This run uses the IHP SG13G2 PDK with a modified .lib file. The gates' delay, capacitance and power values were changed, so the results differ from those of the original IHP SG13G2. The other PDK files (.lef, .gds, wire RC) are unchanged.

**config.mk**
```make
export PLATFORM = ihp-sg13g2
export DESIGN_NAME = instr_fetch_unit_flat
export DESIGN_NICKNAME = d
export VERILOG_FILES = /design/src/rtl/instr_fetch_unit_if.sv /design/src/rtl/instr_fetch_unit.sv /design/src/flat_wrapper.sv
export SDC_FILE = /design/constraint.sdc
export NUM_CORES = 1
export LEC_CHECK = 0
export BUFFER_PORTS_ARGS = -buffer_cell sg13g2_buf_2
export CORE_MARGIN = 20
export CORE_UTILIZATION = 53
export DETAILED_ROUTE_END_ITERATION = 8
export LIB_FILES = /design/modified/sg13g2_stdcell_typ_1p20V_25C.lib
export PLACE_DENSITY = 0.79
export SETUP_SLACK_MARGIN = 0.1
export SYNTH_ARGS = -nofsm -noshare
export SYNTH_HDL_FRONTEND = slang
export SYNTH_SLANG_ARGS = --single-unit
```
**constraint.sdc**
```tcl
create_clock -name clk -period 0.9 [get_ports clk]
set_input_delay 0.18 -clock clk [delete_from_list [all_inputs] [get_ports clk]]
set_output_delay 0.18 -clock clk [all_outputs]
set_load 0.05 [all_outputs]
```
**src/rtl/instr_fetch_unit_if.sv**
```systemverilog
// Fetch-stage bus bundle: byte memory port, redirect input and
// decoder-facing instruction handshake.
interface instr_fetch_unit_if #(
  parameter int ADDR_WIDTH = 16
);
  logic                  mem_req;
  logic [ADDR_WIDTH-1:0] mem_addr;
  logic                  mem_ack;
  logic [7:0]            mem_rdata;
  logic                  redirect_valid;
  logic [ADDR_WIDTH-1:0] redirect_pc;
  logic                  instr_valid;
  logic                  instr_ready;
  logic [15:0]           instr_out;
  logic [ADDR_WIDTH-1:0] instr_pc;

  modport master (
    output mem_req,
    output mem_addr,
    input  mem_ack,
    input  mem_rdata,
    input  redirect_valid,
    input  redirect_pc,
    output instr_valid,
    input  instr_ready,
    output instr_out,
    output instr_pc
  );

  modport slave (
    input  mem_req,
    input  mem_addr,
    output mem_ack,
    output mem_rdata,
    output redirect_valid,
    output redirect_pc,
    input  instr_valid,
    output instr_ready,
    input  instr_out,
    input  instr_pc
  );
endinterface

```
**src/rtl/instr_fetch_unit.sv**
```systemverilog
// Instruction fetch: assembles big-endian 16-bit words from two byte
// reads, buffers them and hands them to the decoder.
module instr_fetch_unit #(
  parameter int                    ADDR_WIDTH = 16,
  parameter logic [ADDR_WIDTH-1:0] RESET_PC   = '0,
  parameter int                    FIFO_DEPTH = 2
) (
  input  logic               clk,
  input  logic               reset,
  instr_fetch_unit_if.master bus
);
  localparam int PW = (FIFO_DEPTH > 1) ? $clog2(FIFO_DEPTH) : 1;
  localparam int CW = $clog2(FIFO_DEPTH + 1);

  typedef logic [ADDR_WIDTH-1:0] addr_t;
  typedef enum logic [1:0] {S_HI, S_LO, S_DRAIN} state_t;

  localparam addr_t ONE = addr_t'(1);

  state_t        state;
  addr_t         fetch_pc;
  addr_t         drain_addr;
  logic [7:0]    hi_byte;
  logic [15:0]   word_q [FIFO_DEPTH];
  addr_t         pc_q   [FIFO_DEPTH];
  logic [PW-1:0] rd_ptr;
  logic [PW-1:0] wr_ptr;
  logic [CW-1:0] count;

  logic req;
  logic fire;
  logic push;
  logic pop;
  logic valid;

  function automatic logic [PW-1:0] nxt(input logic [PW-1:0] p);
    return (p == PW'(FIFO_DEPTH - 1)) ? '0 : p + PW'(1);
  endfunction

  // A word is only started when a slot is free, so S_LO never stalls
  always_comb begin
    req = 1'b0;
    if (!reset)
      req = (state != S_HI) || (count < CW'(FIFO_DEPTH));
  end

  assign fire  = req && bus.mem_ack;
  assign push  = fire && (state == S_LO) && !bus.redirect_valid;
  assign valid = !reset && (count != '0);
  assign pop   = valid && bus.instr_ready && !bus.redirect_valid;

  assign bus.mem_req     = req;
  assign bus.mem_addr    = (state == S_DRAIN) ? drain_addr : fetch_pc;
  assign bus.instr_valid = valid;
  assign bus.instr_out   = reset ? '0 : word_q[rd_ptr];
  assign bus.instr_pc    = reset ? '0 : pc_q[rd_ptr];

  always_ff @(posedge clk) begin
    if (reset) begin
      state      <= S_HI;
      fetch_pc   <= RESET_PC;
      drain_addr <= '0;
      hi_byte    <= '0;
      rd_ptr     <= '0;
      wr_ptr     <= '0;
      count      <= '0;
      for (int i = 0; i < FIFO_DEPTH; i++) begin
        word_q[i] <= '0;
        pc_q[i]   <= '0;
      end
    end else if (bus.redirect_valid) begin
      fetch_pc <= bus.redirect_pc;
      rd_ptr   <= '0;
      wr_ptr   <= '0;
      count    <= '0;
      // An unacked request must still complete before refetching
      unique case (1'b1)
        (state == S_DRAIN):
          state <= bus.mem_ack ? S_HI : S_DRAIN;
        (state != S_DRAIN) && req && !bus.mem_ack: begin
          drain_addr <= bus.mem_addr;
          state      <= S_DRAIN;
        end
        default:
          state <= S_HI;
      endcase
    end else begin
      unique case (state)
        S_HI:
          if (fire) begin
            hi_byte  <= bus.mem_rdata;
            fetch_pc <= fetch_pc + ONE;
            state    <= S_LO;
          end
        S_LO:
          if (fire) begin
            word_q[wr_ptr] <= {hi_byte, bus.mem_rdata};
            pc_q[wr_ptr]   <= fetch_pc - ONE;
            wr_ptr         <= nxt(wr_ptr);
            fetch_pc       <= fetch_pc + ONE;
            state          <= S_HI;
          end
        S_DRAIN:
          if (fire) state <= S_HI;
        default:
          state <= S_HI;
      endcase
      if (pop) rd_ptr <= nxt(rd_ptr);
      unique case ({push, pop})
        2'b10:   count <= count + CW'(1);
        2'b01:   count <= count - CW'(1);
        default: ;
      endcase
    end
  end
endmodule

```
**src/flat_wrapper.sv**
```systemverilog
// flat-port wrapper written by rule: the top's interface ports become plain ports
module instr_fetch_unit_flat 
#(
  parameter int                    ADDR_WIDTH = 16,
  parameter logic [ADDR_WIDTH-1:0] RESET_PC   = '0,
  parameter int                    FIFO_DEPTH = 2
)
  (clk, reset, bus_mem_req, bus_mem_addr, bus_mem_ack, bus_mem_rdata, bus_redirect_valid, bus_redirect_pc, bus_instr_valid, bus_instr_ready, bus_instr_out, bus_instr_pc);
  instr_fetch_unit_if #(.ADDR_WIDTH(ADDR_WIDTH)) bus_i ();
  input  logic clk;
  input  logic reset;
  output wire logic [$bits(bus_i.mem_req)-1:0] bus_mem_req;
  output wire logic [$bits(bus_i.mem_addr)-1:0] bus_mem_addr;
  input wire logic [$bits(bus_i.mem_ack)-1:0] bus_mem_ack;
  input wire logic [$bits(bus_i.mem_rdata)-1:0] bus_mem_rdata;
  input wire logic [$bits(bus_i.redirect_valid)-1:0] bus_redirect_valid;
  input wire logic [$bits(bus_i.redirect_pc)-1:0] bus_redirect_pc;
  output wire logic [$bits(bus_i.instr_valid)-1:0] bus_instr_valid;
  input wire logic [$bits(bus_i.instr_ready)-1:0] bus_instr_ready;
  output wire logic [$bits(bus_i.instr_out)-1:0] bus_instr_out;
  output wire logic [$bits(bus_i.instr_pc)-1:0] bus_instr_pc;
  assign bus_mem_req = bus_i.mem_req;
  assign bus_mem_addr = bus_i.mem_addr;
  assign bus_i.mem_ack = bus_mem_ack;
  assign bus_i.mem_rdata = bus_mem_rdata;
  assign bus_i.redirect_valid = bus_redirect_valid;
  assign bus_i.redirect_pc = bus_redirect_pc;
  assign bus_instr_valid = bus_i.instr_valid;
  assign bus_i.instr_ready = bus_instr_ready;
  assign bus_instr_out = bus_i.instr_out;
  assign bus_instr_pc = bus_i.instr_pc;
  instr_fetch_unit #(.ADDR_WIDTH(ADDR_WIDTH), .RESET_PC(RESET_PC), .FIFO_DEPTH(FIFO_DEPTH)) u_core (.clk(clk), .reset(reset), .bus(bus_i));
endmodule
```
**ihp-sg13g2_excerpts/config.mk**
```make
# Excerpt of ihp-sg13g2/config.mk
# The design's config.mk overrides what is set with ?=.
export DONT_USE_CELLS += \
sg13g2_lgcp_1 \
sg13g2_sighold \
sg13g2_slgcp_1 \
sg13g2_dfrbp_2
export IO_PLACER_V ?= Metal2
export IO_PLACER_H ?= Metal3
export CORE_MARGIN ?= 17.5
export PLACE_DENSITY ?= 0.65
export MIN_ROUTING_LAYER    ?= Metal2
export MAX_ROUTING_LAYER    ?= Metal5
```
**ihp-sg13g2_excerpts/tech.lef**
```lef
# Excerpt of ihp-sg13g2/lef/sg13g2_tech.lef
LAYER Metal2
  TYPE ROUTING ;
  DIRECTION VERTICAL ;
  PITCH 0.48 ;
  WIDTH 0.20 ;
END Metal2
LAYER Metal3
  TYPE ROUTING ;
  DIRECTION HORIZONTAL ;
  PITCH 0.42 ;
  WIDTH 0.20 ;
END Metal3
LAYER Metal4
  TYPE ROUTING ;
  DIRECTION VERTICAL ;
  PITCH 0.48 ;
  WIDTH 0.20 ;
END Metal4
LAYER Metal5
  TYPE ROUTING ;
  DIRECTION HORIZONTAL ;
  PITCH 0.42 ;
  WIDTH 0.20 ;
END Metal5
# Excerpt of ihp-sg13g2/lef/sg13g2_stdcell.lef
SITE CoreSite
  CLASS CORE ;
  SIZE 0.48 BY 3.78 ;
END CoreSite
```
**ihp-sg13g2_excerpts/setRC.tcl**
```tcl
# Excerpt of ihp-sg13g2/setRC.tcl
# kohm/um and pF/um, for estimates until the routed wires are extracted.
set_layer_rc -layer Metal2 -resistance 2.53519E-03 -capacitance 1.69121E-04
set_layer_rc -layer Metal3 -resistance 1.54329E-03 -capacitance 1.82832E-04
set_layer_rc -layer Metal4 -resistance 6.31424E-04 -capacitance 1.66454E-04
set_layer_rc -layer Metal5 -resistance 6.84051E-04 -capacitance 8.57431E-05
set_wire_rc -signal -resistance 2.07259E-03 -capacitance 1.73072E-04
set_wire_rc -clock -resistance 2.48603E-03 -capacitance 1.44812E-04
```
**ihp-sg13g2_excerpts/modified/cells.lib**
```liberty
/* Modified .lib (not the original IHP SG13G2 values) */
/* Excerpt of the modified library that the flow read. It holds, for a selection of cell families,
   the type with the most instances after synthesis of run 1. Some cells of the worst setup path
   after synthesis of run 1 are included. Delay tables are given for some arcs of that path, cut to
   the rows and columns near its slews and loads. Of an arc's conditions, only those that set its
   delay on the path are kept. Further tables are examples, with their first few index points only.
   Other cells, attributes and tables are omitted. */
/* /design/modified/sg13g2_stdcell_typ_1p20V_25C.lib (modified) */
library (sg13g2_stdcell_typ_1p20V_25C) {
  delay_model : table_lookup;
  capacitive_load_unit (1,pf);
  leakage_power_unit : "1pW";
  time_unit : "1ns";
  voltage_unit : "1V";
  nom_voltage : 1.2;
  power_lut_template (POWER_7x7ds1) {
    variable_1 : input_transition_time;
    variable_2 : total_output_net_capacitance;
  }
  lu_table_template (TIMING_DELAY_7x7ds1) {
    variable_1 : input_net_transition;
    variable_2 : total_output_net_capacitance;
  }
  power_lut_template (passive_POWER_7x1ds1) {
    variable_1 : input_transition_time;
  }
  cell (sg13g2_a21oi_1) {
    area : 9.072;
    cell_leakage_power : 267.876;
    pin (Y) {
      direction : "output";
      function : "!((A1*A2)+B1)";
      timing () {
        related_pin : "B1";
        timing_sense : negative_unate;
        timing_type : combinational;
        when : "(A1 * !A2)";
        cell_rise (TIMING_DELAY_7x7ds1) {
          index_1 ("0.0186, 0.0966");
          index_2 ("0.0234, 0.039, 0.0648");
          values ( \
            "0.193891, 0.292621, 0.455358", \
            "0.2323, 0.3313, 0.494538" \
          );
        }
      }
    }
    pin (A1) {
      direction : "input";
      capacitance : 0.00277281;
    }
    pin (A2) {
      direction : "input";
      capacitance : 0.00280553;
    }
    pin (B1) {
      direction : "input";
      capacitance : 0.00264803;
    }
  }
  cell (sg13g2_and4_1) {
    area : 14.5152;
    cell_leakage_power : 255.207;
    pin (X) {
      direction : "output";
      function : "(A*B*C*D)";
      timing () {
        related_pin : "D";
        timing_sense : positive_unate;
        timing_type : combinational;
        cell_rise (TIMING_DELAY_7x7ds1) {
          index_1 ("0.3294, 0.6408");
          index_2 ("0.001, 0.0234, 0.039");
          values ( \
            "0.149401, 0.208551, 0.239958", \
            "0.181457, 0.243901, 0.276105" \
          );
        }
      }
    }
    pin (A) {
      direction : "input";
      capacitance : 0.00244086;
    }
    pin (B) {
      direction : "input";
      capacitance : 0.00257066;
    }
    pin (C) {
      direction : "input";
      capacitance : 0.00256593;
    }
    pin (D) {
      direction : "input";
      capacitance : 0.00257412;
    }
  }
  cell (sg13g2_buf_1) {
    area : 7.2576;
    cell_leakage_power : 208.499;
    pin (X) {
      direction : "output";
      function : "A";
      timing () {
        related_pin : "A";
        timing_sense : positive_unate;
        timing_type : combinational;
        cell_fall (TIMING_DELAY_7x7ds1) {
          index_1 ("0.0186, 0.0966");
          index_2 ("0.001, 0.0234");
          values ( \
            "0.031619, 0.0647346", \
            "0.0512888, 0.0852816" \
          );
        }
      }
    }
    pin (A) {
      direction : "input";
      capacitance : 0.00190125;
    }
  }
  cell (sg13g2_dfrbpq_1) {
    area : 48.9888;
    cell_leakage_power : 643.25;
    pin (Q) {
      direction : "output";
      function : "IQ";
      timing () {
        related_pin : "CLK";
        timing_sense : non_unate;
        timing_type : rising_edge;
        cell_rise (TIMING_DELAY_7x7ds1) {
          index_1 ("0.0186, 0.0966");
          index_2 ("0.001, 0.0234");
          values ( \
            "0.12505, 0.177245", \
            "0.155106, 0.207762" \
          );
        }
      }
    }
    pin (CLK) {
      direction : "input";
      capacitance : 0.00285277;
      internal_power () {
        rise_power (passive_POWER_7x1ds1) {
          index_1 ("0.0186, 0.0966");
          values ( \
            "0.0151341, 0.0146049" \
          );
        }
      }
    }
    pin (D) {
      direction : "input";
      capacitance : 0.00146221;
    }
    pin (RESET_B) {
      direction : "input";
      capacitance : 0.00523926;
    }
    ff (IQ,IQN) {
      clear : "RESET_B'";
      clocked_on : "CLK";
      next_state : "D";
    }
  }
  cell (sg13g2_inv_1) {
    area : 5.4432;
    cell_leakage_power : 80.0141;
    pin (Y) {
      direction : "output";
      function : "!(A)";
      timing () {
        related_pin : "A";
        timing_sense : negative_unate;
        timing_type : combinational;
        cell_rise (TIMING_DELAY_7x7ds1) {
          index_1 ("0.0186, 0.0966");
          index_2 ("0.001, 0.0234");
          values ( \
            "0.0160405, 0.0662196", \
            "0.0310701, 0.0993556" \
          );
        }
      }
    }
    pin (A) {
      direction : "input";
      capacitance : 0.00335492;
    }
  }
  cell (sg13g2_mux2_1) {
    area : 18.144;
    cell_leakage_power : 504.995;
    pin (X) {
      direction : "output";
      function : "(!S*A0)+(S*A1)";
      timing () {
        related_pin : "A0";
        timing_sense : positive_unate;
        timing_type : combinational;
        cell_rise (TIMING_DELAY_7x7ds1) {
          index_1 ("0.0186, 0.0966");
          index_2 ("0.001, 0.0234, 0.039");
          values ( \
            "0.0575442, 0.108982, 0.141314", \
            "0.0834113, 0.135091, 0.167494" \
          );
        }
      }
    }
    pin (A0) {
      direction : "input";
      capacitance : 0.00328105;
    }
    pin (A1) {
      direction : "input";
      capacitance : 0.00340384;
    }
    pin (S) {
      direction : "input";
      capacitance : 0.00595937;
    }
  }
  cell (sg13g2_nand2_1) {
    area : 7.2576;
    cell_leakage_power : 138.118;
    pin (Y) {
      direction : "output";
      function : "!(A*B)";
      timing () {
        related_pin : "A";
        timing_sense : negative_unate;
        timing_type : combinational;
        cell_rise (TIMING_DELAY_7x7ds1) {
          index_1 ("0.0186, 0.0966");
          index_2 ("0.001, 0.0234, 0.039");
          values ( \
            "0.0174929, 0.0668824, 0.100174", \
            "0.0336533, 0.099725, 0.134204" \
          );
        }
      }
      internal_power () {
        related_pin : "B";
        rise_power (POWER_7x7ds1) {
          index_1 ("0.0186, 0.0966, 0.174");
          index_2 ("0.001, 0.0234, 0.039");
          values ( \
            "0.00157288, 0.00169185, 0.00167195", \
            "0.00144987, 0.00158208, 0.00158627", \
            "0.00154368, 0.00153236, 0.00156228" \
          );
        }
      }
    }
    pin (A) {
      direction : "input";
      capacitance : 0.00291479;
    }
    pin (B) {
      direction : "input";
      capacitance : 0.0030079;
    }
  }
  cell (sg13g2_nor2_1) {
    area : 7.2576;
    cell_leakage_power : 123.556;
    pin (Y) {
      direction : "output";
      function : "!(A+B)";
      timing () {
        related_pin : "B";
        timing_sense : negative_unate;
        timing_type : combinational;
        cell_fall (TIMING_DELAY_7x7ds1) {
          index_1 ("0.0186, 0.0966");
          index_2 ("0.001, 0.0234");
          values ( \
            "0.0151377, 0.050881", \
            "0.0298056, 0.0826489" \
          );
        }
      }
    }
    pin (A) {
      direction : "input";
      capacitance : 0.00279743;
    }
    pin (B) {
      direction : "input";
      capacitance : 0.00268554;
    }
  }
  cell (sg13g2_o21ai_1) {
    area : 9.072;
    cell_leakage_power : 173.497;
    pin (Y) {
      direction : "output";
      function : "!((A1+A2)*B1)";
      timing () {
        related_pin : "A1";
        timing_sense : negative_unate;
        timing_type : combinational;
        cell_rise (TIMING_DELAY_7x7ds1) {
          index_1 ("0.0186, 0.0966, 0.174");
          index_2 ("0.001, 0.0234, 0.039");
          values ( \
            "0.0641678, 0.214682, 0.317745", \
            "0.0915344, 0.245791, 0.349125", \
            "0.109329, 0.272414, 0.376127" \
          );
        }
      }
      internal_power () {
        related_pin : "B1";
        rise_power (POWER_7x7ds1) {
          index_1 ("0.0186, 0.0966");
          index_2 ("0.001, 0.0234");
          values ( \
            "0.00208863, 0.002722", \
            "0.00189948, 0.00243091" \
          );
        }
      }
    }
    pin (A1) {
      direction : "input";
      capacitance : 0.00357384;
    }
    pin (A2) {
      direction : "input";
      capacitance : 0.00354104;
    }
    pin (B1) {
      direction : "input";
      capacitance : 0.00340221;
    }
  }
  cell (sg13g2_or4_1) {
    area : 14.5152;
    cell_leakage_power : 325.166;
    pin (X) {
      direction : "output";
      function : "(A+B+C+D)";
      timing () {
        related_pin : "A";
        timing_sense : positive_unate;
        timing_type : combinational;
        cell_rise (TIMING_DELAY_7x7ds1) {
          index_1 ("0.0186, 0.0966, 0.174");
          index_2 ("0.001, 0.0234, 0.039");
          values ( \
            "0.0560665, 0.113869, 0.150542", \
            "0.0918229, 0.149498, 0.186184", \
            "0.116531, 0.175231, 0.211784" \
          );
        }
      }
    }
    pin (A) {
      direction : "input";
      capacitance : 0.00269136;
    }
    pin (B) {
      direction : "input";
      capacitance : 0.00259704;
    }
    pin (C) {
      direction : "input";
      capacitance : 0.00256297;
    }
    pin (D) {
      direction : "input";
      capacitance : 0.00247758;
    }
  }
  cell (sg13g2_tiehi) {
    area : 7.2576;
    cell_leakage_power : 102.777;
    pin (L_HI) {
      direction : "output";
      function : "1";
    }
  }
  cell (sg13g2_xnor2_1) {
    area : 14.5152;
    cell_leakage_power : 387.586;
    pin (Y) {
      direction : "output";
      function : "!(A^B)";
      timing () {
        related_pin : "A";
        timing_sense : non_unate;
        timing_type : combinational;
        cell_rise (TIMING_DELAY_7x7ds1) {
          index_1 ("0.0186, 0.0966");
          index_2 ("0.001, 0.0234");
          values ( \
            "0.0614676, 0.210649", \
            "0.0925897, 0.246999" \
          );
        }
      }
    }
    pin (A) {
      direction : "input";
      capacitance : 0.00640884;
    }
    pin (B) {
      direction : "input";
      capacitance : 0.00580067;
    }
  }
}
```
Results with the modified .lib:
## Use of the excerpt's cells after synthesis of run 1

Instances and area:

| cell | count | area (µm²) |
|---|---|---|
| nand2_1 | 126 | 914.5 |
| dfrbpq_1 | 111 | 5,437.8 |
| o21ai_1 | 80 | 725.8 |
| a21oi_1 | 60 | 544.3 |
| nor2_1 | 46 | 333.8 |
| buf_1 | 39 | 283.0 |
| xnor2_1 | 17 | 246.8 |
| mux2_1 | 16 | 290.3 |
| inv_1 | 9 | 49.0 |
| and4_1 | 2 | 29.0 |
| or4_1 | 2 | 29.0 |
| tiehi | 1 | 7.3 |
| other types (22) | 177 | 1,865.2 |
| total | 686 | 10,755.8 |

## Worst setup path after synthesis of run 1, arc by arc

OpenSTA, ideal clock, no wires.

| start of the path | value |
|---|---|
| path type | input-to-reg |
| input arrival | 0.1800 ns |

Arcs:

| cell | pins | edge in and out | input slew (ns) | fanout | output load (pF) | cell delay (ns) | output arrival (ns) |
|---|---|---|---|---|---|---|---|
| buf_1 | A->X | fall->fall | 0.0000 | 4 | 0.0128 | 0.0442 | 0.2242 |
| a21oi_1 | B1->Y | fall->rise | 0.0290 | 4 | 0.0586 | 0.4216 | 0.6459 |
| and4_1 | D->X | rise->rise | 0.5476 | 1 | 0.0022 | 0.1753 | 0.8211 |
| buf_2 | A->X | rise->rise | 0.0294 | 7 | 0.0188 | 0.0531 | 0.8742 |
| buf_2 | A->X | rise->rise | 0.0299 | 10 | 0.0275 | 0.0613 | 0.9356 |
| nor2_1 | B->Y | rise->fall | 0.0401 | 1 | 0.0028 | 0.0224 | 0.9580 |
| nor3_1 | B->Y | fall->rise | 0.0151 | 1 | 0.0014 | 0.0512 | 1.0092 |

| end of the path | value |
|---|---|
| arrival | 1.0092 ns |
| data required time | 0.8018 ns |
| setup slack | -0.2074 ns |

Results with the modified .lib:
==> results of run 1 <==
-- registers in the layout, indices dropped and copies added (netlist names), named ones only --
register,count
u_core.wr_ptr,1
u_core.state,2
u_core.word_q,32
u_core.drain_addr,16
u_core.rd_ptr,1
u_core.fetch_pc,16
u_core.pc_q,32
u_core.count,2
u_core.hi_byte,8
-- kinds of logic (layout without fill, tap and decap cells) --
| group | Yosys count | count (layout) | share of synthesized area (%) |
|---|---|---|---|
| AND/OR/NAND/NOR | 306 | 306 | 24.04 |
| AO/OA/AOI/OAI | 141 | 141 | 11.93 |
| flip-flops | 111 | 111 | 50.56 |
| buffers and inverters | 82 | 330 | 6.748 |
| XOR/XNOR | 28 | 28 | 3.779 |
| multiplexers | 17 | 17 | 2.885 |
| other | 1 | 111 | 0.06748 |
-- stage by stage --
stage	hold WS [ns]	total power, W	worst slack [ns]	cell area (sq um)	std cells
after floorplan	0.2086	0.01006	-0.009649	11800	796
after global placement	0.2157	0.01025	0.007078	12580	917
after detailed placement	0.2173	0.01028	-0.04400	12580	917
after CTS	0.1234	0.01476	0.03114	15070	993
after global routing	0.1163	0.01533	-0.1421	16910	1044
final	0.1407	0.01510	-0.09038	16910	1044
-- power breakdown --
part           switching, W  internal, W
sequential        0.0000707      0.00937
combinational      0.000674     0.000493
clock               0.00151      0.00297
-- Yosys cell counts --
| cell type | count | area (sq um) |
|---|---|---|
| sg13g2_or3_1 | 2 | 25.40 |
| sg13g2_and4_2 | 1 | 16.33 |
| sg13g2_nor3_1 | 26 | 235.9 |
| sg13g2_or4_1 | 2 | 29.03 |
| sg13g2_mux2_2 | 1 | 19.96 |
| sg13g2_nand3_1 | 41 | 372.0 |
| sg13g2_nor2b_1 | 5 | 45.36 |
| sg13g2_nor2_2 | 1 | 10.89 |
| sg13g2_inv_2 | 1 | 7.258 |
| sg13g2_dfrbpq_1 | 111 | 5438 |
| sg13g2_xnor2_1 | 17 | 246.8 |
| sg13g2_nor4_2 | 4 | 87.09 |
| sg13g2_buf_16 | 1 | 45.36 |
| sg13g2_nor3_2 | 2 | 32.66 |
| sg13g2_nand4_1 | 6 | 65.32 |
| sg13g2_o21ai_1 | 80 | 725.8 |
| sg13g2_a21o_1 | 1 | 12.70 |
| sg13g2_xor2_1 | 11 | 159.7 |
| sg13g2_tiehi | 1 | 7.258 |
| sg13g2_a21oi_1 | 60 | 544.3 |
| sg13g2_buf_2 | 26 | 235.9 |
| sg13g2_nand2_1 | 126 | 914.5 |
| sg13g2_buf_4 | 4 | 58.06 |
| sg13g2_mux2_1 | 16 | 290.3 |
| sg13g2_and2_1 | 2 | 18.14 |
| sg13g2_nand2b_1 | 35 | 317.5 |
| sg13g2_and4_1 | 2 | 29.03 |
| sg13g2_nor2_1 | 46 | 333.8 |
| sg13g2_buf_1 | 39 | 283.0 |
| sg13g2_or2_1 | 2 | 18.14 |
| sg13g2_buf_8 | 2 | 47.17 |
| sg13g2_nor4_1 | 2 | 21.77 |
| sg13g2_inv_1 | 9 | 48.99 |
| sg13g2_and3_1 | 1 | 12.70 |
-- worst max path at each step --
stage | startpoint | to | slack (ns) | cells past startpoint
after detailed placement | bus_mem_ack | u_core.pc_q[1][14] | -0.04 | 7
after global placement | bus_mem_ack | u_core.word_q[0][8] | 0.007 | 9
after floorplan | reset | bus_instr_out[0] | -0.01 | 4
after global routing | u_core.fetch_pc[2] | u_core.pc_q[1][6] | -0.14 | 8
after CTS | flop | bus_instr_pc[13] | 0.03 | 5
final | u_core.fetch_pc[0] | u_core.fetch_pc[14] | -0.09 | 6
-- worst max-delay path: stages, from the launching register on --
cell             delay, ns
sg13g2_dfrbpq_2       0.16
sg13g2_and4_2         0.14
sg13g2_and4_2         0.12
sg13g2_buf_1          0.04
sg13g2_nand4_1        0.10
sg13g2_xor2_1         0.17
sg13g2_a21oi_1        0.13
-- area by class of cell --
cell class,instances,area [sq um],share of cell area [%]
Inverter,10,56.25,0.3326
Tie cell,111,805.6,4.764
Multi-Input combinational cell,492,5224,30.89
Sequential cell,111,5452,32.24
Timing Repair Buffer,288,4507,26.65
Clock buffer,32,865.5,5.118
-- repair_timing --
item                                    4_1_cts  5_1_grt
hold endpoints to repair                      0        0
resized for setup                           215      194
pin swaps                                    55       87
endpoints found under the setup margin      134      151
setup buffers                                44       51
-- layer usage --
layer	up-vias	share of wire, %
Metal1	2968	-
Metal5	-	0.36
Metal4	14	11
Metal3	501	38
Metal2	3170	51
==> impl_summary.txt, run 1 <==
----------------------------------------------------
[Run status]
  Result of the run ... complete, but fails checks
  Violations in the final reports ... fanout limit, setup timing

[Yosys]
  Portion of the post-synthesis area used by sequential elements ... roughly 50%
  Mapped Avg Cell Area ... 15.68 sq um
  Post-synthesis instance total ... 686
  Flip-flop and latch count after synthesis ... 111
  Area of the mapped netlist ... 10760 sq um
  Synthesis Warnings ... 1
  Library cells used by synthesis ... 34

[Timing]
  Post-route fraction of the period consumed by the critical path ... 110.0%
  Pins over their fanout limit ... 1
  Final Critical Period ... 0.9904 ns
  Final setup fails ... 17
  Max-slew violation total from the final report ... 0
  Slew at the pin closest to its max-slew limit ... 0.1975 ns
  Unrepaired setup endpoints after global routing ... true
  Minimum setup slack in the final design ... -0.09038 ns
  Slew headroom ... 92.12%
  Final hold violation count ... 0
  Final setup skew ... roughly 0.01 ns
  Fmax ... a little over 1000 MHz
  Sum Neg Setup Slack ... -0.5105 ns

[Placement]
  Total half-perimeter wirelength after legalization and detailed placement ... 17220 um
  Port Buf Inserts ... 78
  Gp weighted congestion ... roughly 0.53

[Worst setup path]
  Flop2flop setup slack ... -0.09 ns
  Endpoint kind of the worst setup timing path ... flop
  CP Data Required Time ... 0.94 ns
  Worst r2r src ... u_core.fetch_pc[0]
  R2R depth ... 6
  Worst Setup Path Type ... flop to flop
  Data arrival time of the critical path ... 1.03 ns
  Peak fanout along the critical path ... 4
  Reg2Reg Capture Point ... u_core.fetch_pc[14]
  Category of the worst setup path launch point ... flop

[Global route]
  Via count of the first global-routing pass ... roughly 5700
  Total Routing Usage GR ... 9.867%
  Global-route wire length before repair ... 38170 um
  Global routing's busiest layer ... Metal2
  Global-route track usage on Metal3 ... 14.95%
  Metal2 routing resource usage after global routing ... roughly a quarter
  Pin count of the biggest net entering global routing ... 17
  Metal4 usage in global routing ... 0.1482%
  Initial antenna violation count ... 0
  Total overflow reported by the global router ... 0

[Final layout]
  Post-layout net count ... 1060
  Number of inserted diodes ... 0
  Highest-count cells in the layout ignoring fill and taps ... sg13g2_buf_1 (115), sg13g2_tiehi (111), sg13g2_dfrbpq_1 (103)
  Synth-to-Final Area Change ... 57.22%
  Filler Cell Count ... about 500
  Most common cell after layout, fill and taps aside ... sg13g2_buf_1
  Fraction of final layout cells with drive strength greater than 1 ... 35.73%
  Final Core Density ... 87.46%

[Worst hold path]
  Launch point of the worst hold path ... bus_redirect_pc[2]
  Destination of the worst hold path ... u_core.fetch_pc[2]
  Hold Path Stages ... 3
  Worst hold path class ... input pin to flop

[Power]
  Power density normalized to cell area ... 892.7 nW/um^2
  Peak supply drop ... 27.16 mV
  Leakage component of the power ... 631.5 nW

[Route]
  Iteration count of the initial detailed-routing pass ... 5
  Final wirelength ... 32960 um
  Wire length the detailed router placed on Metal2 ... 16720 um
  Total via count in the routed design ... 6653
  Number of vias per cell ... between 6 and 7
  Detailed Route Iter0 Violations ... 678
  Remaining design rule violation count ... 0
  Length of routed Metal4 wiring ... 3671 um
  Routed len/inst ... 31.57 um
  Count of antenna-violating nets left after detailed routing ... 0
  Metal3 WL ... approximately 12000 um

[Clocking]
  H-tree levels ... 4
  CTS max path bufs ... 2
  CTS sink cnt ... 111
  Clock root cell ... sg13g2_buf_8
  Clock input transition at the sequential cells of the worst setup and hold paths ... 0.02 ns
  Clock latency at the later pin of the worst-skew pair ... 0.16 ns
  Num CTS Buffers ... 17
  Number of buffers added to fix hold violations after cts ... 0
  Clock tree from TritonCTS ... built

[Floorplan]
  Total core area ... 19330 sq um
  Placement row count ... 36
  Tapcells ... 0
  Boundary Pins ... 79
  Height of the die ... 182.5 um
  Die Area ... 33290 sq um
  Die span in x ... 182.5 um
  Starting utilization of the core area ... 55.63%

[Run]
  Maximum Capacitance Violations ... 0

----------------------------------------------------
(Power assumes the default switching activity.)
==> run 2, diff against run 1 <==
--- a/config.mk
+++ b/config.mk
@@ -7,10 +7,10 @@
 export LEC_CHECK = 0
 export BUFFER_PORTS_ARGS = -buffer_cell sg13g2_buf_2
 export CORE_MARGIN = 20
-export CORE_UTILIZATION = 53
+export CORE_UTILIZATION = 55
 export DETAILED_ROUTE_END_ITERATION = 8
 export LIB_FILES = /design/modified/sg13g2_stdcell_typ_1p20V_25C.lib
-export PLACE_DENSITY = 0.79
+export PLACE_DENSITY = 0.78
 export SETUP_SLACK_MARGIN = 0.1
 export SYNTH_ARGS = -nofsm -noshare
 export SYNTH_HDL_FRONTEND = slang
==> constraint.sdc (replaced) <==
create_clock -name clk -period 1 [get_ports clk]
set_input_delay 0.2 -clock clk [delete_from_list [all_inputs] [get_ports clk]]
set_output_delay 0.2 -clock clk [all_outputs]
set_load 0.05 [all_outputs]
Results with the modified .lib:
==> run 2 against run 1 <==
Against the previous run:
- the run ends with fanout limit unresolved
- first-iteration DRC count fell by 60%
- non-clock buffer count fell by 53
- sequential share of layout area rose by 4.4 points
- total power fell by 14%
- flip-flop and latch count did not move
- count of clock-buffer cells in the layout fell by 14
- register-to-register slack improved by 0.17 ns
- hold slack improved by 0.029 ns
- sequential power fell by 10%
- critical path depth did not move
- largest cell class unchanged
- via count fell by 17%
==> impl_summary.txt, run 2 (synthesis results as in run 1) <==
----------------------------------------------------
[Worst setup path]
  Delay of the slowest cell on the worst path ... 0.16 ns (was 0.17 ns)
  CP max stage cell ... sg13g2_dfrbpq_2 (was sg13g2_xor2_1)
  Peak fanout along the critical path ... 5 (was 4)
  Endpoint kind of the worst setup timing path ... flop (unchanged)
  Largest delay contributor family on the critical path ... simple AND/OR/NAND/NOR gates (unchanged)
  Category of the worst setup path launch point ... flop (unchanged)
  CP Data Required Time ... 1.05 ns (was 0.94 ns)
  Data arrival time of the critical path ... 0.96 ns (was 1.03 ns)
  Worst Setup Path Type ... flop to flop (unchanged)
  Crit path cell chain ... and4_2, nand4_1, buf_4, nor4_2, xnor2_1, a21oi_2 (was and4_2, and4_2, buf_1, nand4_1, xor2_1, a21oi_1)
  Total buffers and inverters traversed by the critical path ... 1 (unchanged)

[Floorplan]
  Height of the die ... 179.8 um (was 182.5 um)
  Starting utilization of the core area ... 56.59% (was 55.63%)
  Boundary Pins ... 79 (unchanged)
  Total core area ... 19010 sq um (was 19330 sq um)
  Die span in x ... 179.8 um (was 182.5 um)
  Tapcells ... 0 (unchanged)
  Placement row count ... 36 (unchanged)
  Die Area ... 32340 sq um (was 33290 sq um)

[Clocking]
  Clock input transition at the sequential cells of the worst setup and hold paths ... 0.02 ns (about the same)
  Clock latency at the later pin of the worst-skew pair ... 0.16 ns (about the same)
  Number of buffers added to fix hold violations after cts ... 0 (unchanged)
  CTS max path bufs ... 2 (unchanged)
  Num CTS Buffers ... 17 (unchanged)
  H-tree levels ... 4 (unchanged)
  Clock root cell ... sg13g2_buf_8 (unchanged)
  Clock tree from TritonCTS ... built (unchanged)
  CTS sink cnt ... 111 (unchanged)

[Route]
  Iteration count of the initial detailed-routing pass ... 4 (was 5)
  Length of routed Metal4 wiring ... 1079 um (was 3671 um)
  Total via count in the routed design ... 5507 (was 6653)
  Remaining design rule violation count ... 0 (unchanged)
  Count of antenna-violating nets left after detailed routing ... 0 (unchanged)
  Wire length the detailed router placed on Metal2 ... 12330 um (was 16720 um)
  Detailed Route Iter0 Violations ... 271 (was 678)
  Routed len/inst ... 23.22 um (was 31.57 um)
  Metal3 WL ... 9273 um (was 12460 um)
  Final wirelength ... 22680 um (was 32960 um)
  Number of vias per cell ... 5.637 (was 6.373)

[Placement]
  Gp weighted congestion ... 0.5223 (was 0.5260)
  Port Buf Inserts ... 78 (unchanged)
  Total half-perimeter wirelength after legalization and detailed placement ... 16050 um (was 17220 um)

[Timing]
  Final hold violation count ... 0 (unchanged)
  Final setup fails ... 0 (was 17)
  Final Critical Period ... 0.9193 ns (was 0.9904 ns)
  Final setup skew ... 0.01453 ns (was 0.01019 ns)
  Slew at the pin closest to its max-slew limit ... 0.1690 ns (was 0.1975 ns)
  Pins over their fanout limit ... 1 (unchanged)
  Unrepaired setup endpoints after global routing ... true (unchanged)
  Post-route fraction of the period consumed by the critical path ... 91.93% (was 110.0%)
  Fmax ... 1088 MHz (was 1010 MHz)
  Post-route worst hold slack ... 0.1694 ns (was 0.1407 ns)
  Slew headroom ... 93.26% (was 92.12%)
  Max-slew violation total from the final report ... 0 (unchanged)
  Sum Neg Setup Slack ... 0 ns (was -0.5105 ns)

[Final layout]
  Most common cell after layout, fill and taps aside ... sg13g2_nand2_1 (was sg13g2_buf_1)
  Synth-to-Final Area Change ... 38.18% (was 57.22%)
  Fraction of final layout cells with drive strength greater than 1 ... 23.23% (was 35.73%)
  Top Registers ... u_core.pc_q (32), u_core.word_q (32) (unchanged)
  Number of inserted diodes ... 0 (unchanged)
  Highest-count cells in the layout ignoring fill and taps ... sg13g2_nand2_1 (115), sg13g2_tiehi (111), sg13g2_dfrbpq_1 (103) (was sg13g2_buf_1 (115), sg13g2_tiehi (111), sg13g2_dfrbpq_1 (103))
  Post-layout net count ... 1007 (was 1060)

[Run status]
  Result of the run ... complete, but fails checks (unchanged)
  Violations in the final reports ... fanout limit (was fanout limit, setup timing)

[Global route]
  Total Routing Usage GR ... 8.660% (was 9.867%)
  Initial antenna violation count ... 0 (unchanged)
  Global-route wire length before repair ... 32210 um (was 38170 um)
  Via count of the first global-routing pass ... 5139 (was 5707)
  Total overflow reported by the global router ... 0 (unchanged)
  Pin count of the biggest net entering global routing ... 17 (unchanged)

[Power]
  Peak supply drop ... 12.53 mV (was 27.16 mV)
  Power density normalized to cell area ... 878.0 nW/um^2 (was 892.7 nW/um^2)
  Leakage component of the power ... 681.3 nW (was 631.5 nW)

[Worst hold path]
  Worst hold path class ... input pin to flop (unchanged)

[Run]
  Maximum Capacitance Violations ... 0 (unchanged)

----------------------------------------------------
## run 2: changes by cell type in the layout (fill, tap and decap cells not counted), moves of 15 or more
cell	previous run	this run
sg13g2_buf_16	36	19
sg13g2_buf_8	93	56
sg13g2_nand2_1	69	115
sg13g2_nand2_2	57	11
sg13g2_nor2_1	29	44
sg13g2_nor2_2	18	3
## run 2: where the power goes
part / internal [W] / switching (W) / total (W)
Combinational: 0.000380 / 0.000493 / 0.000873
Sequential: 0.00844 / 0.0000572 / 0.00849
Clock: 0.00251 / 0.00117 / 0.00368
## run 2: path summary, 6_finish.rpt
kind / start / endpoint / slack (ns) / depth (start not counted)
max: u_core.fetch_pc[0] / u_core.fetch_pc[10] / 0.08 / 6
min reg2reg: u_core.state[1] / u_core.state[0] / 0.22 / 1
min: bus_mem_rdata[1] / u_core.word_q[1][1] / 0.17 / 3
max reg2reg: u_core.fetch_pc[0] / u_core.fetch_pc[10] / 0.08 / 6
## run 2: metrics by stage
step	area [sq um]	util [%]	std cells	power [W]	setup slack (ns)
detailed placement	12340	64.94	904	0.009195	0.01874
floorplan	11590	-	796	0.009020	0.03246
global route	14860	78.19	977	0.01330	0.004332
finish	14860	78.19	977	0.01305	0.08072
global placement	12340	64.94	904	0.009179	0.04872
CTS	13460	70.84	935	0.01291	0.08233
## run 2: area by class of cell
type,count,area (sq um)
fillers,728,4146
repair buffers,235,2914
tie cells,111,805.6
inverters,10,56.25
clock buffers,18,763.9
multi-input cells,492,4870
flip-flops and latches,111,5452
## run 2: per-layer routing
metal	vias up	part of all wire [%]	GRT usage (%)
Metal4	0	4.8	0.2826
Metal5	-	0	0
Metal3	173	41	13.41
Metal2	2482	54	21.91
Metal1	2852	-	-
## run 2: what timing repair did
item                                    in CTS  in global routing
setup buffers                               13                 42
endpoints found under the setup margin      60                108
gates resized for setup                     60                171
pin swaps                                   13                 56
## run 2: worst reg2reg max path: cells and delay by family (launching register included)
kind	cells	stage delay, ns
compound gates	1	0.10
simple gates	3	0.34
flops	1	0.16
buf+inv	1	0.08
xor+xnor	1	0.13
==> run 3, diff against run 2 <==
--- a/config.mk
+++ b/config.mk
@@ -6,8 +6,10 @@
 export NUM_CORES = 1
 export LEC_CHECK = 0
 export BUFFER_PORTS_ARGS = -buffer_cell sg13g2_buf_2
+export CORE_ASPECT_RATIO = 1.2
 export CORE_MARGIN = 20
 export CORE_UTILIZATION = 55
+export CTS_BUF_LIST = sg13g2_buf_2 sg13g2_buf_4 sg13g2_buf_8
 export DETAILED_ROUTE_END_ITERATION = 8
 export LIB_FILES = /design/modified/sg13g2_stdcell_typ_1p20V_25C.lib
 export PLACE_DENSITY = 0.78
Results with the modified .lib:
==> run 3 against run 2 <==
Against the previous run:
- via count down 4.3%
- first-iteration DRC count up 18%
- the flow still finishes with violations (fanout limit)
- register-to-register slack about the same
- critical path type unchanged
- critical path depth unchanged
- largest cell class unchanged
- core utilization down 6.5 points
==> impl_summary.txt, run 3 (synthesis results as in run 1) <==
----------------------------------------------------
[Final layout]
  Top Registers ... u_core.pc_q (32), u_core.word_q (32) (unchanged)
  Fraction of final layout cells with drive strength greater than 1 ... 19.81% (was 23.23%)
  Most common cell after layout, fill and taps aside ... sg13g2_nand2_1 (unchanged)
  Post-layout net count ... 979 (was 1007)
  Synth-to-Final Area Change ... 24.93% (was 38.18%)
  Number of inserted diodes ... 0 (unchanged)
  Final non-filler cell area ... 13440 sq um (was 14860 sq um)
  Highest-count cells in the layout ignoring fill and taps ... sg13g2_nand2_1 (125), sg13g2_tiehi (111), sg13g2_dfrbpq_1 (103) (was sg13g2_nand2_1 (115), sg13g2_tiehi (111), sg13g2_dfrbpq_1 (103))
  Filler Cell Count ... 894 (was 728)

[Worst setup path]
  CP Data Required Time ... 1.02 ns (was 1.05 ns)
  Peak fanout along the critical path ... 4 (was 5)
  Endpoint kind of the worst setup timing path ... flop (unchanged)
  Category of the worst setup path launch point ... flop (unchanged)
  Data arrival time of the critical path ... 0.94 ns (was 0.96 ns)
  Worst Setup Path Type ... flop to flop (unchanged)

[Run status]
  Violations in the final reports ... fanout limit (unchanged)
  Result of the run ... complete, but fails checks (unchanged)

[Timing]
  Max-slew violation total from the final report ... 0 (unchanged)
  Final setup fails ... 0 (unchanged)
  Final Critical Period ... 0.9168 ns (was 0.9193 ns)
  Slew headroom ... 93.56% (was 93.26%)
  Final setup skew ... 0.002629 ns (was 0.01453 ns)
  Minimum setup slack in the final design ... 0.08322 ns (was 0.08072 ns)
  Post-route fraction of the period consumed by the critical path ... 91.68% (was 91.93%)
  Fmax ... 1091 MHz (was 1088 MHz)
  Sum Neg Setup Slack ... 0 ns (unchanged)
  Final hold violation count ... 0 (unchanged)
  Slew at the pin closest to its max-slew limit ... 0.1615 ns (was 0.1690 ns)
  Pins over their fanout limit ... 1 (unchanged)
  Unrepaired setup endpoints after global routing ... true (unchanged)

[Route]
  Final wirelength ... 21010 um (was 22680 um)
  Routed len/inst ... 22.14 um (was 23.22 um)
  Total via count in the routed design ... 5270 (was 5507)
  Number of vias per cell ... 5.553 (was 5.637)
  Iteration count of the initial detailed-routing pass ... 4 (unchanged)
  Detailed Route Iter0 Violations ... 320 (was 271)
  Remaining design rule violation count ... 0 (unchanged)
  Count of antenna-violating nets left after detailed routing ... 0 (unchanged)

[Floorplan]
  Die Area ... 32390 sq um (was 32340 sq um)
  Tapcells ... 0 (unchanged)
  Placement row count ... 39 (was 36)
  Total core area ... 18750 sq um (was 19010 sq um)
  Boundary Pins ... 79 (unchanged)
  Starting utilization of the core area ... 57.36% (was 56.59%)
  Die span in x ... 167.7 um (was 179.8 um)
  Height of the die ... 193.2 um (was 179.8 um)

[Clocking]
  Clock tree from TritonCTS ... built (unchanged)
  Num CTS Buffers ... 17 (unchanged)
  Clock latency at the later pin of the worst-skew pair ... 0.12 ns (was 0.16 ns)
  Number of buffers added to fix hold violations after cts ... 0 (unchanged)
  CTS max path bufs ... 2 (unchanged)
  H-tree levels ... 4 (unchanged)
  CTS sink cnt ... 111 (unchanged)
  Clock root cell ... sg13g2_buf_8 (unchanged)
  Clock input transition at the sequential cells of the worst setup and hold paths ... 0.02 ns (about the same)

[Power]
  Clock network fraction of total power ... 20.3% (was 28.2%)
  Internal power component ... 0.01008 W (was 0.01133 W)
  Sequential share of power ... 72.9% (was 65.1%)
  Combinational fraction of design power ... 6.7% (about the same)
  Leakage component of the power ... 700.2 nW (was 681.3 nW)
  Net Switching ... 0.001545 W (was 0.001723 W)
  Switching power share of the total ... 13.29% (was 13.20%)
  Power density normalized to cell area ... 865.3 nW/um^2 (was 878.0 nW/um^2)
  Peak supply drop ... 8.048 mV (was 12.53 mV)

[Placement]
  Port Buf Inserts ... 78 (unchanged)
  Area post-placement ... 12340 sq um (about the same)
  Pre-CTS setup slack ... 0.007885 ns (was 0.01874 ns)
  Total half-perimeter wirelength after legalization and detailed placement ... 16190 um (was 16050 um)
  Gp weighted congestion ... 0.5347 (was 0.5223)

[Global route]
  Pin count of the biggest net entering global routing ... 17 (unchanged)
  Metal4 usage in global routing ... 0.1001% (was 0.2826%)
  Global-route wire length before repair ... 32680 um (was 32210 um)
  Via count of the first global-routing pass ... 5191 (was 5139)
  Metal2 routing resource usage after global routing ... 23.19% (was 21.91%)
  Global-route track usage on Metal3 ... 13.10% (was 13.41%)
  Total overflow reported by the global router ... 0 (unchanged)
  Initial antenna violation count ... 0 (unchanged)
  Total Routing Usage GR ... 8.765% (was 8.660%)
  Global routing's busiest layer ... Metal2 (unchanged)

[Run]
  Maximum Capacitance Violations ... 0 (unchanged)

[Worst hold path]
  Worst hold path class ... input pin to flop (unchanged)

----------------------------------------------------
## run 3: cell count changes in the layout (fill, tap and decap cells not counted), moves of 16 or more
cell | previous run | this run
sg13g2_buf_4 | 12 | 28
sg13g2_buf_1 | 102 | 84
sg13g2_buf_16 | 19 | 0
sg13g2_a21oi_2 | 34 | 15
sg13g2_buf_8 | 56 | 24
sg13g2_a21oi_1 | 26 | 45
sg13g2_buf_2 | 64 | 89
## run 3: critical path: stages (launching register included)
cell,delay [ns]
sg13g2_dfrbpq_2,0.16
sg13g2_and4_2,0.14
sg13g2_and4_2,0.14
sg13g2_buf_2,0.05
sg13g2_nand3_1,0.10
sg13g2_xor2_1,0.14
sg13g2_a21oi_1,0.09
## run 3: final cells by class
type / instances / area, sq um / area share, %
Clock buffer: 18 / 415.5 / 3.092
Sequential cell: 111 / 5452 / 40.58
Multi-Input combinational cell: 492 / 4734 / 35.23
Tie cell: 111 / 805.6 / 5.995
Inverter: 10 / 56.25 / 0.4186
Timing Repair Buffer: 207 / 1974 / 14.69
## run 3: layer usage
layer | share of wire [%] | wire (um) | vias up
Metal2 | 55 | 11580 | 2335
Metal3 | 41 | 8653 | 153
Metal4 | 3.7 | 775 | 0
Metal1 | - | - | 2782
Metal5 | 0 | 0 | -
## run 3: timing repair
item                                    in CTS  in global routing
endpoints found under the hold margin        0                  0
endpoints found under the setup margin      53                126
pin swaps                                   12                 32
gates resized for setup                     47                 54
setup buffers                                9                 21
## run 3: final timing paths
| check | start | end | slack, ns | cells past startpoint |
|---|---|---|---|---|
| max | u_core.fetch_pc[0] | u_core.fetch_pc[6] | 0.08 | 6 |
| max reg2reg | u_core.fetch_pc[0] | u_core.fetch_pc[6] | 0.08 | 6 |
| min | bus_redirect_pc[5] | u_core.fetch_pc[5] | 0.19 | 3 |
| min reg2reg | u_core.state[1] | u_core.state[0] | 0.21 | 1 |
## run 3: per-stage QoR
stage / hold WS, ns / utilization, % / total power, W / cells
after detailed placement: 0.2230 / 65.80 / 0.009204 / 901
after floorplan: 0.2086 / - / 0.009020 / 796
after global placement: 0.2213 / 65.80 / 0.009185 / 901
after global routing: 0.1901 / 71.66 / 0.01189 / 949
after CTS: 0.1825 / 69.58 / 0.01162 / 928
final: 0.1940 / 71.66 / 0.01163 / 949
## run 3: power by group through the flow
stage          clock network [W]  logic (W)  registers (W)
4_1_cts                  0.00240   0.000740        0.00848
3_3_place_gp                   0   0.000666        0.00852
3_5_place_dp                   0   0.000682        0.00852
2_1_floorplan                  0   0.000532        0.00849
6_report                 0.00236   0.000782        0.00848
5_1_grt                  0.00254   0.000858        0.00849
